### src/rtl/seg_scan_pkg.sv
// Shared constants for the 7-segment scan controller: state encoding and symbol code width.
package seg_scan_pkg;

    localparam int CODE_W = 4;
    localparam logic [CODE_W-1:0] CODE_BLANK = 4'd0;

    typedef enum logic [1:0] {
        IDLE  = 2'd0,
        BLANK = 2'd1,
        DRIVE = 2'd2
    } scan_state_t;

endpackage

### src/rtl/seg_scan_timer.sv
// Loadable down-counter that saturates at zero; o_tc is high while the count sits at zero.
module seg_scan_timer #(
    parameter int W = 8
) (
    input  logic         i_clk,
    input  logic         i_rst_n,
    input  logic         i_load,
    input  logic [W-1:0] i_load_val,
    input  logic         i_dec,
    output logic         o_tc
);

    logic [W-1:0] r_count;

    always_ff @(posedge i_clk) begin
        if (!i_rst_n) begin
            r_count <= '0;
        end else if (i_load) begin
            r_count <= i_load_val;
        end else if (i_dec && (r_count != '0)) begin
            r_count <= r_count - 1'b1;
        end
    end

    assign o_tc = (r_count == '0);

endmodule

### src/rtl/seg_scan_ctrl.sv
// Time-multiplexed digit scanner feeding one shared 7-segment decoder, with a double-buffered frame.
// Optional per-digit blinking is compiled in when SEG_SCAN_BLINK_EN is defined.
module seg_scan_ctrl
    import seg_scan_pkg::*;
#(
    parameter int NUM_DIGITS    = 4,
    parameter int SCAN_DIV      = 50000,
    parameter int BLANK_CYCLES  = 500,
    parameter int EN_ACTIVE_LOW = 1
`ifdef SEG_SCAN_BLINK_EN
    ,
    parameter int BLINK_FRAMES  = 64
`endif
) (
    input  logic                         i_clk,
    input  logic                         i_rst_n,
    input  logic                         i_enable,
    input  logic                         i_load,
    input  logic [CODE_W*NUM_DIGITS-1:0] i_codes,
`ifdef SEG_SCAN_BLINK_EN
    input  logic [NUM_DIGITS-1:0]        i_blink_mask,
`endif
    output logic [CODE_W-1:0]            o_code,
    output logic [NUM_DIGITS-1:0]        o_digit_en,
    output logic                         o_frame_done,
    output logic                         o_pending
);

    localparam int CNT_MAX = (SCAN_DIV > BLANK_CYCLES) ? SCAN_DIV : BLANK_CYCLES;
    localparam int CNT_W   = $clog2(CNT_MAX + 1);
    localparam int IDX_W   = (NUM_DIGITS > 2) ? $clog2(NUM_DIGITS) : 1;
    localparam logic [NUM_DIGITS-1:0] EN_OFF = {NUM_DIGITS{EN_ACTIVE_LOW != 0}};

    scan_state_t                  r_state;
    logic [IDX_W-1:0]             r_idx;
    logic [CODE_W*NUM_DIGITS-1:0] r_active;
    logic [CODE_W*NUM_DIGITS-1:0] r_pendFrame;
    logic                         r_pending;
    logic [CODE_W-1:0]            r_code;
    logic [NUM_DIGITS-1:0]        r_digitEn;
    logic                         r_frameDone;

    logic                         w_slotTc;
    logic                         w_slotLoad;
    logic [CNT_W-1:0]             w_slotLoadVal;
    logic                         w_lastDigit;
    logic                         w_boundary;
    logic                         w_commit;
    logic [IDX_W-1:0]             w_nextIdx;
    logic [CODE_W*NUM_DIGITS-1:0] w_nextActive;
    logic [NUM_DIGITS-1:0]        w_oneHot;
    logic                         w_blankDigit;

    assign w_lastDigit = (r_idx == IDX_W'(NUM_DIGITS - 1));
    assign w_boundary  = i_enable && (r_state == DRIVE) && w_slotTc && w_lastDigit;
    // Any point where no frame is on display is a safe moment to swap frames.
    assign w_commit    = !i_enable || (r_state == IDLE) || w_boundary;
    assign w_nextIdx   = w_lastDigit ? '0 : r_idx + 1'b1;
    assign w_oneHot    = NUM_DIGITS'(1) << r_idx;

    always_comb begin
        w_nextActive = r_active;
        if (w_commit) begin
            if (i_load) begin
                w_nextActive = i_codes;
            end else if (r_pending) begin
                w_nextActive = r_pendFrame;
            end
        end
    end

    always_comb begin
        w_slotLoad    = 1'b0;
        w_slotLoadVal = '0;
        if (!i_enable) begin
            w_slotLoad = 1'b1;
        end else begin
            case (r_state)
                IDLE: begin
                    w_slotLoad    = 1'b1;
                    w_slotLoadVal = CNT_W'(BLANK_CYCLES - 1);
                end
                BLANK: begin
                    w_slotLoad    = w_slotTc;
                    w_slotLoadVal = CNT_W'(SCAN_DIV - 1);
                end
                DRIVE: begin
                    w_slotLoad    = w_slotTc;
                    w_slotLoadVal = CNT_W'(BLANK_CYCLES - 1);
                end
                default: begin
                    w_slotLoad = 1'b1;
                end
            endcase
        end
    end

    seg_scan_timer #(.W(CNT_W)) u_slotTimer (
        .i_clk      (i_clk),
        .i_rst_n    (i_rst_n),
        .i_load     (w_slotLoad),
        .i_load_val (w_slotLoadVal),
        .i_dec      (1'b1),
        .o_tc       (w_slotTc)
    );

`ifdef SEG_SCAN_BLINK_EN
    localparam int BLINK_W = $clog2(BLINK_FRAMES + 1);

    logic r_blinkPhase;
    logic w_blinkTc;
    logic w_blinkLoad;

    // The frame counter is parked at its reload value whenever the scanner is idle.
    assign w_blinkLoad  = !i_enable || (r_state == IDLE) || (w_boundary && w_blinkTc);
    assign w_blankDigit = r_blinkPhase && i_blink_mask[r_idx];

    seg_scan_timer #(.W(BLINK_W)) u_blinkTimer (
        .i_clk      (i_clk),
        .i_rst_n    (i_rst_n),
        .i_load     (w_blinkLoad),
        .i_load_val (BLINK_W'(BLINK_FRAMES - 1)),
        .i_dec      (w_boundary),
        .o_tc       (w_blinkTc)
    );

    always_ff @(posedge i_clk) begin
        if (!i_rst_n) begin
            r_blinkPhase <= 1'b0;
        end else if (!i_enable || (r_state == IDLE)) begin
            r_blinkPhase <= 1'b0;
        end else if (w_boundary && w_blinkTc) begin
            r_blinkPhase <= ~r_blinkPhase;
        end
    end
`else
    assign w_blankDigit = 1'b0;
`endif

    always_ff @(posedge i_clk) begin
        if (!i_rst_n) begin
            r_state     <= IDLE;
            r_idx       <= '0;
            r_active    <= '0;
            r_pendFrame <= '0;
            r_pending   <= 1'b0;
            r_code      <= CODE_BLANK;
            r_digitEn   <= EN_OFF;
            r_frameDone <= 1'b0;
        end else begin
            r_active    <= w_nextActive;
            r_pending   <= !w_commit && (i_load || r_pending);
            r_frameDone <= 1'b0;
            if (i_load && !w_commit) begin
                r_pendFrame <= i_codes;
            end
            if (!i_enable) begin
                r_state   <= IDLE;
                r_idx     <= '0;
                r_code    <= CODE_BLANK;
                r_digitEn <= EN_OFF;
            end else begin
                case (r_state)
                    IDLE: begin
                        r_state   <= BLANK;
                        r_idx     <= '0;
                        r_code    <= w_nextActive[0 +: CODE_W];
                        r_digitEn <= EN_OFF;
                    end
                    BLANK: begin
                        if (w_slotTc) begin
                            r_state   <= DRIVE;
                            r_digitEn <= w_oneHot ^ EN_OFF;
                            if (w_blankDigit) begin
                                r_code <= CODE_BLANK;
                            end
                        end
                    end
                    DRIVE: begin
                        if (w_slotTc) begin
                            r_state     <= BLANK;
                            r_idx       <= w_nextIdx;
                            r_digitEn   <= EN_OFF;
                            r_code      <= w_nextActive[w_nextIdx*CODE_W +: CODE_W];
                            r_frameDone <= w_lastDigit;
                        end
                    end
                    default: begin
                        r_state <= IDLE;
                    end
                endcase
            end
        end
    end

    assign o_code       = r_code;
    assign o_digit_en   = r_digitEn;
    assign o_frame_done = r_frameDone;
    assign o_pending    = r_pending;

endmodule
### config.mk
export PLATFORM = ihp-sg13g2
export DESIGN_NAME = seg_scan_ctrl
export DESIGN_NICKNAME = d
export VERILOG_FILES = /design/src/rtl/seg_scan_pkg.sv /design/src/rtl/seg_scan_timer.sv /design/src/rtl/seg_scan_ctrl.sv
export SDC_FILE = /design/constraint.sdc
export NUM_CORES = 1
export LEC_CHECK = 0
export BUFFER_PORTS_ARGS = -buffer_cell sg13g2_buf_2
export CAP_MARGIN = 20
export CORE_UTILIZATION = 30
export DETAILED_ROUTE_END_ITERATION = 16
export GPL_TIMING_DRIVEN = 0
export PLACE_DENSITY_LB_ADDON = 0.15
export SYNTH_ARGS = -nofsm -noshare
export SYNTH_HDL_FRONTEND = slang
export SYNTH_SLANG_ARGS = --single-unit
### constraint.sdc
create_clock -name i_clk -period 2.6 [get_ports i_clk]
set_input_delay 0.26 -clock i_clk [delete_from_list [all_inputs] [get_ports i_clk]]
set_output_delay 0.26 -clock i_clk [all_outputs]
set_load 0.02 [all_outputs]
# [After elaboration in Yosys (flattened, before gate mapping)]
# Cells that the tools add are included.
[word_totals] output_inout_bits=10 register_bits=62 input_bits=20
[classes] n_addsub=2 shift=2 n_mux=20 bitwise_logic=1 eq_ne=5 reduce_logical=23
[op_table] operator="2-to-1 mux 16 bit" n=6
[op_table] operator="one-hot mux 16 bit (2 select lines)" n=1
[op_table] operator="logical NOT 16 bit" n=1
[op_table] operator="nonzero test 16 bit" n=1
[op_table] operator="variable part select 16 x 5 -> 4 bit" n=1
[op_table] operator="subtractor 16 x 1 -> 16 bit, second input constant" n=1
[op_table] operator="2-to-1 mux 4 bit" n=3
[op_table] operator="one-hot mux 4 bit (3 select lines)" n=1
[op_table] operator="2-to-1 mux 2 bit" n=4
[op_table] operator="one-hot mux 4 bit (2 select lines)" n=1
[op_table] operator="one-hot mux 2 bit (3 select lines)" n=1
[op_table] operator="AND reduction 2 bit" n=3
[op_table] operator="logical AND 1 bit" n=5
[op_table] operator="== test 2 bit, second input constant" n=2
[op_table] operator="inequality test 2 x 1 -> 1 bit, second input constant" n=2
[op_table] operator="inverter 4 bit" n=1
[op_table] operator="one-hot mux 2 bit (2 select lines)" n=1
[op_table] operator="AND reduction 4 bit" n=1
[op_table] operator="nonzero test 2 bit" n=2
[op_table] operator="OR reduction 2 bit" n=2
[op_table] operator="left shift 1 x 2 -> 4 bit, first input constant" n=1
[op_table] operator="logical OR 1 bit" n=3
[op_table] operator="AND reduction 3 bit" n=1
[op_table] operator="nonzero test 3 bit" n=1
[op_table] operator="5 further kinds" n=7

# [Depth between registers and ports, before layout]
# Gate-level depths: netlist of run 1.
[logic_depth] depth_word=9 ltp_mapped=10 mapped_depth_nobuf=7

# [Cells and area by module]
# From an unflattened synthesis of run 1, not the netlist that was laid out.
[hier_totals] hier_cells=422 hier_area_um2=6542.2
[modules_own_cells] mod="seg_scan_ctrl" area_per_inst_um2=4809.5 n_inst=1 cells_each=309 seq_area_each_um2=2253.5
[modules_own_cells] mod="seg_scan_timer" area_per_inst_um2=1732.8 n_inst=1 cells_each=113 seq_area_each_um2=783.8

# [Least setup slack after synthesis of run 1]
# OpenSTA, ideal clock, no wires.
[synth_timing] path_kind="reg-to-reg" from="register u_slotTimer.r_count[0]" to="register r_pendFrame[2]" slack_ns=1.035 synth_period_minus_slack_ns=1.565 n_path_buf=2 arrival_ns=1.448 t_required_ns=2.483 path_stages_with_launch=10 path_cell_list="dfrbpq_1 or4_1 nor4_2 nand2_2 or2_1 nand3_1 buf_8 buf_16 mux2_1 and2_1"
[synth_between] elab_chain_len=6
[synth_lines] item="from (decl)" line="seg_scan_timer.sv:13" text="logic [W-1:0] r_count;"
[synth_lines] item="from (signal assigned)" line="seg_scan_timer.sv:19" text="r_count <= i_load_val;"
[synth_lines] item="from (signal assigned)" line="seg_scan_timer.sv:21" text="r_count <= r_count - 1'b1;"
[synth_lines] item="logical NOT 16 bit" line="seg_scan_timer.sv:25" text="assign o_tc = (r_count == '0);"
[synth_lines] item="logical AND 1 bit (2 in a row)" line="seg_scan_ctrl.sv:55" text="assign w_boundary = i_enable && (r_state == DRIVE) && w_slotTc && w_lastDigit;"
[synth_lines] item="logical OR 1 bit" line="seg_scan_ctrl.sv:57" text="assign w_commit = !i_enable || (r_state == IDLE) || w_boundary;"
[synth_lines] item="logical NOT 1 bit" line="seg_scan_ctrl.sv:154" text="if (i_load && !w_commit) begin"
[synth_lines] item="logical AND 1 bit" line="seg_scan_ctrl.sv:154"
[synth_lines] item="to (signal assigned)" line="seg_scan_ctrl.sv:155" text="r_pendFrame <= i_codes;"
[synth_lines] item="to (decl)" line="seg_scan_ctrl.sv:37" text="logic [CODE_W*NUM_DIGITS-1:0] r_pendFrame;"
# No other way between the ends.
# A chain may end at the register's enable or synchronous reset.

# [Final worst setup path of run 1]
[layout_timing] from="register u_slotTimer.r_count[0]" to="register r_pendFrame[3]"
# The elaborated chain is that of the path after synthesis.

==> qor.yml, run 1 <==
synth:
  ys_seq_elements: 62
  ys_warn_count: 1
  synth_area_leader_cell: "dfrbpq_1"
  synthSimpleGateAreaFrac_pct: 26.3
  netlist-cell-type-count: 32
  synthesis.area_mm2: 0.00591
  syn_avg_cell_area_um2: 17.2
  synth_cells: 343
  yosysTopAreaCellShare_pct: 51.4
  synthMuxAreaShare_pct: 5.22
  synth_compound_area_share_pct: 9.91
  synth_comb_area_leader: "simple AND/OR/NAND/NOR gates"
  synth_xor_area_share_pct: 2.70
  synth_area_leaders: "dfrbpq_1, mux2_1, o21ai_1, and2_1, nand2b_1"
  dominantRegCellSynth: "dfrbpq_1"
  ys_seq_area_share_pct: 51.4
power:
  power_density_mw_per_mm2: 375
  total_power_w: 0.00280
  power.leakage_nw: 767
  vdd_drop_max_uv: 5840
global_route:
  grt_max_degree: 17
  antenna_found_initial: 0
  grt_overflow: 0
  grt_pass1_wl_mm: 18.4
  grt_pass1_vias: 2832
  track_usage_pct: 5.52
clock_tree:
  clk_path_buf_depth: 2
  numClockSinks: 62
  cts_buffers: 17
  path_clk_slew_ns: 0.03
  postCtsSetupRepairBufs: 0
  cts_resized: 0
  h-tree-depth: 4
  cts_tree: "built"
  cts_hold_buffers: 0
  clk_latency_ns: 0.30
  cts_root_buffer: "buf_8"
timing:
  setup_slack_ns: 0.512
  slew_headroom_pct: 87.2
  whs_ns: 0.187
  hold_viol: 0
  drv_fanout: 1
  finalSetupViolations: 0
  worst_pin_slew_ns: 0.322
  period_share_pct: 80.3
  max_freq_ghz: 0.479
  totalNegativeSetupSlack_ns: 0
  rsz0062_at_grt: "false"
  skew_ns: 0.00911
  finalCriticalPeriod_ns: 2.09
  report.final.slew_viol_count: 0
floorplanning:
  start_util_pct: 31.1
  die-area_mm2: 0.0308
  core_mm2: 0.0190
  pin_count: 30
  core.rowCount: 36
  die_x_um: 175
  die_h_um: 175
  taps: 0
setup_path:
  endpoint_kind: "flop"
  r2r_setup_slack_ns: 0.51
  cp-start-kind: "flop"
  critPathArrivalTime_ns: 2.26
  path_class: "flop to flop"
  required_ns: 2.77
  critPathMaxFanout: 8
place:
  port_buffers: 28
  pre_cts_ws_ns: 0.505
  hpwl_mm: 8.98
  gp_congestion: 0.463
detailed_routing:
  wl_mm: 11.7
  vias_per_cell: 5.66
  route.detailed.drc: 0
  firstDrtPassIters: 4
  via_count: 2631
  wl_per_cell_um: 25.1
  first_iter_violations: 118
  ant_nets: 0
final_layout:
  nets: 485
  nFillCells: 1179
  layout-drive-gt1-share_pct: 11.6
  layout_common_cells: "dfrbpq_1, tiehi, buf_2, o21ai_1, and2_1"
  n_antenna_cell: 0
  syn_to_final_growth_pct: 26.4
outcome:
  status: "complete, but fails checks"
  violations: "fanout limit"
min_path:
  hp-class: "input pin to flop"
job:
  maxCapViolCount: 0
## metrics by stage
stage                     cell area [um^2]  std cells  util [%]
after floorplan                       6350        404         -
after global placement                6610        432      34.8
after detailed placement              6710        446      35.3
after CTS                             7470        465      39.3
after global routing                  7470        465      39.3
final                                 7470        465      39.3
## area by class of cell
cell class	instances	area (um^2)	share of cell area, %
Buffer	19	200	2.67
Clock buffer	17	749	10.0
Clock inverter	2	10.9	0.146
Inverter	11	59.9	0.802
Multi-Input combinational cell	250	2610	34.9
Sequential cell	62	3040	40.7
Tie cell	62	450	6.02
Timing Repair Buffer	42	356	4.76
## worst max-delay path: stages (launching register included)
cell and delay [ns]:
dfrbpq_1 0.23, or4_1 0.29, nor4_2 0.32, nand2_2 0.21, or2_1 0.16, nand3_1 0.07, buf_8 0.10, buf_16 0.08
buf_1 0.21, mux2_1 0.21, and2_1 0.08
## worst paths after layout
check | start | end | cells after the start
setup / recovery | u_slotTimer.r_count[0]$_SDFF_PN0_ | r_pendFrame[3]$_SDFFE_PN0P_ | 10
hold / removal | i_enable | u_slotTimer.r_count[0]$_SDFF_PN0_ | 3
setup reg to reg | u_slotTimer.r_count[0]$_SDFF_PN0_ | r_pendFrame[3]$_SDFFE_PN0P_ | 10
hold reg to reg | r_pendFrame[7]$_SDFFE_PN0P_ | r_active[7]$_SDFF_PN0_ | 2
## registers in the layout, indices dropped and copies added (netlist names)
name and count:
r_state 2, r_pendFrame 16, o_digit_en 4, o_frame_done 1, o_pending 1, o_code 4, r_idx 2, u_slotTimer.r_count 16
r_active 16
## cells by family after synthesis
group / after synthesis
AND/OR/NAND/NOR: 162
flip-flops: 62
AO/OA/AOI/OAI: 60
buffers and inverters: 30
multiplexers: 17
XOR/XNOR: 11
other: 1
## synth_stat cells (6+ instances only)
| master | instances |
|---|---|
| a21oi_1 | 17 |
| a22oi_1 | 6 |
| and2_1 | 28 |
| and4_1 | 11 |
| buf_1 | 13 |
| dfrbpq_1 | 62 |
| inv_1 | 11 |
| mux2_1 | 17 |
| nand2_1 | 6 |
| nand2b_1 | 26 |
| nand3_1 | 6 |
| nand4_1 | 10 |
| nor2_1 | 25 |
| nor2b_1 | 8 |
| nor3_1 | 10 |
| o21ai_1 | 30 |
| or2_1 | 17 |
| xnor2_1 | 7 |
## routing by layer
layer   wire length (um)  part of all wire, %  GRT usage (%)  up-vias
Metal5                 0                    0              0        -
Metal4               318                  2.7          0.485        0
Metal3              5160                   44           8.78       35
Metal2              6190                   53           13.3     1173
Metal1                 -                    -              -     1423
## power breakdown
part           switching [W]  internal (W)  total [W]
Combinational       0.000105     0.0000803   0.000185
Clock               0.000349      0.000921    0.00127
Sequential         0.0000127       0.00133    0.00134
Total               0.000467       0.00233    0.00280
Note: power is estimated with default switching activity, not from simulation.
==> run 2: changes to the inputs <==
clock period = 1.8 ns   (was 2.6 ns; I/O delays follow)
==> run 2 against run 1 <==
  * The run still ends with fanout limit unresolved
  * Highest routed layer unchanged
  * Count of clock-buffer cells in the layout unchanged
  * Worst hold slack lost 0.084 ns
  * Wire length rose by 0.85%
  * Critical path depth grew 1
  * Combinational power rose by 57%
  * Sequential share of layout area decreased by 1.1 points
  * Sequential cell count is the same
  * Non-clock buffer count up 10
  * First-iteration DRC count up 13%
  * Global-route usage is essentially flat
  * Final cell count grew 2.2%
==> qor.yml, run 2 (synthesis gave the netlist of run 1 again) <==
outcome:
  status: "complete, but fails checks"
  violations: "fanout limit"
floorplanning:
  core_mm2: 0.0190  # unchanged
  core.rowCount: 36  # unchanged
  taps: 0  # unchanged
  start_util_pct: 31.1  # unchanged
  die_h_um: 175  # unchanged
  pin_count: 30  # unchanged
  die-area_mm2: 0.0308  # unchanged
  die_x_um: 175  # unchanged
detailed_routing:
  metal3WireLength_mm: 5.18  # +0.33%
  route.detailed.drc: 0  # unchanged
  wl_per_cell_um: 24.8  # -1.3%
  wl_mm: 11.8  # +0.85%
  wl_metal2_mm: 6.08  # -1.7%
  vias_per_cell: 5.63  # -0.51%
  route.metal4.wl_um: 507  # +59%
  first_iter_violations: 133  # +13%
  firstDrtPassIters: 4  # unchanged
  ant_nets: 0  # unchanged
  via_count: 2674  # +1.6%
final_layout:
  nets: 495  # +2.1%
  syn_to_final_growth_pct: 29.9
  seqCellArea_mm2: 0.00304  # about the same
  stdcell_count: 475  # +2.2%
  top_regs: "r_active (16), r_pendFrame (16), u_slotTimer.r_count (16)"
  layout-drive-gt1-share_pct: 14.9  # +3.3 points
  layout_common_cells: "tiehi, dfrbpq_1, buf_2, o21ai_1, and2_1"
  nFillCells: 1164  # -1.3%
  utilization_pct: 40.4  # +1.1 points
  final_area_mm2: 0.00768  # +2.8%
  final_common_cell: "tiehi"
  multiInputGateArea_mm2: 0.00265  # +1.8%
  n_antenna_cell: 0  # unchanged
global_route:
  grt_overflow: 0  # unchanged
  antenna_found_initial: 0  # unchanged
  grt_pass1_wl_mm: 18.5  # +0.55%
  grt_pass1_vias: 2847  # +0.53%
  grt_max_degree: 17  # unchanged
  track_usage_pct: 5.54  # +0.022 points
timing:
  report.final.slew_viol_count: 0  # unchanged
  slew_headroom_pct: 88.1  # +0.91 points
  finalCriticalPeriod_ns: 1.69  # -0.397 ns
  period_share_pct: 93.9  # +14 points
  finalSetupViolations: 0  # unchanged
  totalNegativeSetupSlack_ns: 0  # unchanged
  skew_ns: 0.00847  # -0.000645 ns
  worst_pin_slew_ns: 0.299  # -0.0228 ns
  drv_fanout: 1  # unchanged
  rsz0062_at_grt: "false"
  max_freq_ghz: 0.591  # +23%
  whs_ns: 0.103  # -0.0841 ns
  hold_viol: 0  # unchanged
power:
  power.share.sequential_pct: 47.7  # -0.3 points
  power_density_mw_per_mm2: 530  # +41%
  p_int_w: 0.00338  # +45%
  vdd_drop_max_uv: 8420  # +44%
  p_clk_share_pct: 45.2  # -0.2 points
  power.leakage_nw: 757  # -1.3%
  combPwrFrac_pct: 7.1  # +0.5 points
  swShare_pct: 16.8  # +0.076 points
  p_sw_w: 0.000681  # +46%
min_path:
  hp-class: "input pin to flop"
  holdCritStartpoint: "i_enable"
  hold-path-cell-count: 3  # unchanged
  whs_endpoint: "u_slotTimer.r_count[0]$_SDFF_PN0_"
setup_path:
  slowest_stage: "or4_1"
  r2r_setup_slack_ns: 0.11  # -0.40 ns
  timing.rr.end: "r_pendFrame[3]$_SDFFE_PN0P_"
  worstPathCellList: "or4_1 > nor4_2 > buf_8 > nand2_2 > or2_1 > nand3_1 > buf_8 > buf_16 > buf_4 > mux2_1 > and2_1"
  path_class: "flop to flop"
  cp-start-kind: "flop"
  worst_path_most_repeated_cell: "buf_8"
  critPathMaxFanout: 8  # unchanged
  r2r_start: "u_slotTimer.r_count[1]$_SDFF_PN0_"
  critPathArrivalTime_ns: 1.87  # -0.39 ns
  rr_worst_depth: 11  # +1
  required_ns: 1.97  # -0.80 ns
  endpoint_kind: "flop"
  slowest_delay_ns: 0.26  # -0.06 ns
clock_tree:
  cts_root_buffer: "buf_8"
  path_clk_slew_ns: 0.03  # about the same
  clk_latency_ns: 0.30  # about the same
  cts_hold_buffers: 0  # unchanged
  numClockSinks: 62  # unchanged
  h-tree-depth: 4  # unchanged
  clk_path_buf_depth: 2  # unchanged
  cts_tree: "built"
  cts_buffers: 17  # unchanged
job:
  maxCapViolCount: 0  # unchanged
place:
  dp_cells: 446  # unchanged
  port_buffers: 28  # unchanged
  hpwl_mm: 8.98  # unchanged
  gp_congestion: 0.463  # unchanged
  placed_area_mm2: 0.00671  # unchanged
run 2: cell count changes in the layout (fill, tap and decap cells not counted), sizes merged:
cell	previous run	this run
buf	78	88
run 2: worst max path at each step:
stage                                      startpoint  slack [ns]                           to  depth (start not counted)
global placement    u_slotTimer.r_count[0]$_SDFF_PN0_       -0.09       o_code[3]$_SDFFE_PN0P_                          8
detailed placement  u_slotTimer.r_count[0]$_SDFF_PN0_       -0.29  r_pendFrame[3]$_SDFFE_PN0P_                         10
floorplan           u_slotTimer.r_count[0]$_SDFF_PN0_        0.24  r_pendFrame[2]$_SDFFE_PN0P_                          9
CTS                 u_slotTimer.r_count[1]$_SDFF_PN0_       0.008  r_pendFrame[3]$_SDFFE_PN0P_                         11
finish              u_slotTimer.r_count[1]$_SDFF_PN0_        0.11  r_pendFrame[3]$_SDFFE_PN0P_                         11
global route        u_slotTimer.r_count[1]$_SDFF_PN0_       0.002       o_code[1]$_SDFFE_PN0P_                         11
run 2: cell type report:
cell class | instances | share of cell area [%]
plain buffers | 18 | 2.60
clock buffers | 17 | 9.76
clock inverters | 2 | 0.142
inverters | 11 | 0.780
multi-input cells | 250 | 34.6
flip-flops and latches | 62 | 39.6
tie cells | 62 | 5.86
repair buffers | 53 | 6.69
run 2: power by group through the flow:
stage | Sequential [W] | Clock (W) | Combinational (W)
final | 0.00194 | 0.00184 | 0.000290
after global routing | 0.00194 | 0.00192 | 0.000327
after CTS | 0.00194 | 0.00187 | 0.000279
after detailed placement | 0.00196 | 0 | 0.000268
after global placement | 0.00195 | 0 | 0.000257
after floorplan | 0.00195 | 0 | 0.000189
run 2: worst max-delay path: cells and delay by family (launching register included):
| family | cells | cell delay [ns] |
|---|---|---|
| simple gates | 6 | 0.78 |
| buf+inv | 4 | 0.43 |
| flops | 1 | 0.20 |
| mux | 1 | 0.17 |
run 2: timing repair:
action                                  4_1_cts  5_1_grt
resized for setup                            10       11
endpoints found under the setup margin       29       17
hold endpoints to repair                      0        0
pin swaps                                     4        7
setup buffers                                 3        8
run 2: stage by stage:
| step | setup slack [ns] | power (W) |
|---|---|---|
| after detailed placement | -0.295 | 0.00222 |
| after global placement | -0.0940 | 0.00221 |
| after floorplan | 0.235 | 0.00214 |
| after CTS | 0.00832 | 0.00409 |
| after global routing | 0.00152 | 0.00420 |
| final | 0.109 | 0.00407 |
run 2: per-layer routing:
metal   up-vias  GRT usage [%]  part of all wire, %
Metal3       55           8.72                   44
Metal4        0          0.603                  4.3
Metal2     1175           13.4                   52
Metal5        -              0                    0
Metal1     1444              -                    -
==> run 3: changes to the inputs <==
CORE_MARGIN = 20   (was default)
==> run 3 against run 2 <==
  * The flow still finishes with violations (fanout limit)
  * Combinational power is 1% lower
  * Critical path depth unchanged
  * Sequential power about the same
  * Critical endpoint is now o_code[3]$_SDFFE_PN0P_
==> qor.yml, run 3 (synthesis gave the netlist of run 1 again) <==
clock_tree:
  path_clk_slew_ns: 0.03  # about the same
  clk_path_buf_depth: 2  # unchanged
  numClockSinks: 62  # unchanged
  h-tree-depth: 4  # unchanged
  cts_root_buffer: "buf_8"
  cts_buffers: 17  # unchanged
  cts_tree: "built"
  clk_latency_ns: 0.30  # about the same
  cts_hold_buffers: 0  # unchanged
floorplanning:
  start_util_pct: 31.0  # -0.11 points
  core_mm2: 0.0191  # +0.34%
  die_x_um: 180  # +2.9%
  die_h_um: 180  # +2.9%
  die-area_mm2: 0.0325  # +5.8%
  taps: 0  # unchanged
  pin_count: 30  # unchanged
  core.rowCount: 36  # unchanged
setup_path:
  crit_family: "compound AO/OA/AOI/OAI gates"
  timing.critical_path.buf_inv: 4  # unchanged
  rr_worst_depth: 11  # unchanged
  required_ns: 1.96  # about the same
  critPathArrivalTime_ns: 1.86  # about the same
  worst_path_most_repeated_cell: "buf_2"
  crit_cells: 11  # unchanged
  cp-start-kind: "flop"
  critPathMaxFanout: 8  # unchanged
  r2r_setup_slack_ns: 0.1  # about the same
  path_class: "flop to flop"
  critPathLaunch: "u_slotTimer.r_count[7]$_SDFF_PN0_"
  worstPathCellList: "or4_1 > nor4_2 > buf_2 > buf_1 > a21o_2 > buf_2 > buf_2 > a22oi_1 > o21ai_1 > a21oi_2 > o21ai_1"
  slowest_delay_ns: 0.24  # -0.02 ns
  endpoint: "o_code[3]$_SDFFE_PN0P_"
  r2r_start: "u_slotTimer.r_count[7]$_SDFF_PN0_"
  endpoint_kind: "flop"
  slowest_stage: "or4_1"
  timing.rr.end: "o_code[3]$_SDFFE_PN0P_"
power:
  power.leakage_nw: 753  # -0.58%
  power_density_mw_per_mm2: 532  # +0.35%
  vdd_drop_max_uv: 7400  # -12%
detailed_routing:
  route.detailed.drc: 0  # unchanged
  wl_per_cell_um: 25.3  # +2.1%
  ant_nets: 0  # unchanged
  vias_per_cell: 5.63  # about the same
  firstDrtPassIters: 4  # unchanged
  first_iter_violations: 82  # -38%
  via_count: 2670  # -0.15%
  wl_mm: 12.0  # +1.9%
timing:
  drv_fanout: 1  # unchanged
  report.final.slew_viol_count: 0  # unchanged
  finalCriticalPeriod_ns: 1.70  # +0.00956 ns
  hold_viol: 0  # unchanged
  max_freq_ghz: 0.588  # -0.56%
  period_share_pct: 94.5  # +0.53 points
  finalSetupViolations: 0  # unchanged
  worst_pin_slew_ns: 0.291  # -0.00874 ns
  skew_ns: 0.0151  # +0.00663 ns
  slew_headroom_pct: 88.4  # +0.35 points
  setup_slack_ns: 0.0996  # -0.00956 ns
  whs_ns: 0.0954  # -0.00758 ns
final_layout:
  layout_common_cells: "dfrbpq_1, tiehi, buf_2, o21ai_1, and2_1"
  nets: 494  # -0.20%
  n_antenna_cell: 0  # unchanged
  top_regs: "r_active (16), r_pendFrame (16), u_slotTimer.r_count (16)"
  layout-drive-gt1-share_pct: 15.0  # +0.032 points
  syn_to_final_growth_pct: 29.5
global_route:
  grt_overflow: 0  # unchanged
  grt_max_degree: 17  # unchanged
  grt_pass1_wl_mm: 18.5  # about the same
  track_usage_pct: 5.16  # -0.38 points
  grt_pass1_vias: 2894  # +1.7%
  antenna_found_initial: 0  # unchanged
job:
  maxCapViolCount: 0  # unchanged
outcome:
  status: "complete, but fails checks"
  violations: "fanout limit"
place:
  pre_cts_ws_ns: -0.303  # -0.00803 ns
  port_buffers: 28  # unchanged
  gp_congestion: 0.485  # +4.6%
  hpwl_mm: 9.05  # +0.77%
min_path:
  hp-class: "input pin to flop"
==> run 3: cell count changes in the layout (fill, tap and decap cells not counted), sizes merged <==
cell,previous run,this run
buf,88,87
==> run 3: cell type report <==
cell class	count	area, um^2
fill	1208	11400
timing repair buffer	51	470
tie	62	450
clock inverter	2	10.9
sequential	62	3040
multi-input combinational	250	2670
clock buffer	17	749
buffer	19	209
inverter	11	59.9
==> run 3: worst min-delay path by stage <==
stage / endpoint / cells after the start / slack [ns] / start
2_1_floorplan: r_active[3]$_SDFF_PN0_ / 2 / 0.29 / r_pendFrame[3]$_SDFFE_PN0P_
3_3_place_gp: r_active[7]$_SDFF_PN0_ / 2 / 0.31 / r_pendFrame[7]$_SDFFE_PN0P_
3_5_place_dp: r_active[7]$_SDFF_PN0_ / 2 / 0.32 / r_pendFrame[7]$_SDFFE_PN0P_
4_1_cts: u_slotTimer.r_count[1]$_SDFF_PN0_ / 3 / 0.09 / i_enable
5_1_grt: u_slotTimer.r_count[1]$_SDFF_PN0_ / 3 / 0.06 / i_enable
6_report: u_slotTimer.r_count[1]$_SDFF_PN0_ / 3 / 0.1 / i_enable
==> run 3: per-stage QoR <==
step | setup TNS (ns) | power, W | std cells | util [%] | instance area, um^2
final | 0 | 0.00407 | 474 | 40.1 | 7650
after global routing | -0.0183 | 0.00420 | 474 | 40.1 | 7650
after CTS | 0 | 0.00410 | 470 | 39.5 | 7540
after detailed placement | -4.43 | 0.00222 | 446 | 35.2 | 6710
after global placement | -0.779 | 0.00221 | 432 | 34.6 | 6610
after floorplan | 0 | 0.00214 | 404 | - | 6350
==> run 3: timing repair <==
item,CTS,global route
pin swaps,5,1
setup endpoints to repair,29,15
gates resized for setup,8,13
setup buffers,5,4
==> run 3: worst reg2reg max path: stages (launching register included) <==
cell      delay (ns)
dfrbpq_1        0.20
or4_1           0.24
nor4_2          0.14
buf_2           0.14
buf_1           0.09
a21o_2          0.13
buf_2           0.11
buf_2           0.15
a22oi_1         0.10
o21ai_1         0.09
a21oi_2         0.10
o21ai_1         0.09
==> run 3: per-layer routing <==
| layer | GRT usage [%] | routed length [um] |
|---|---|---|
| Metal2 | 12.5 | 6550 |
| Metal5 | 0 | 0 |
| Metal4 | 0.0137 | 167 |
| Metal3 | 8.56 | 5270 |
==> run 3: where the power goes <==
part / total, W / switching [W] / internal, W
Combinational: 0.000286 / 0.000160 / 0.000126
Clock: 0.00184 / 0.000511 / 0.00133
Sequential: 0.00194 / 0.0000185 / 0.00192
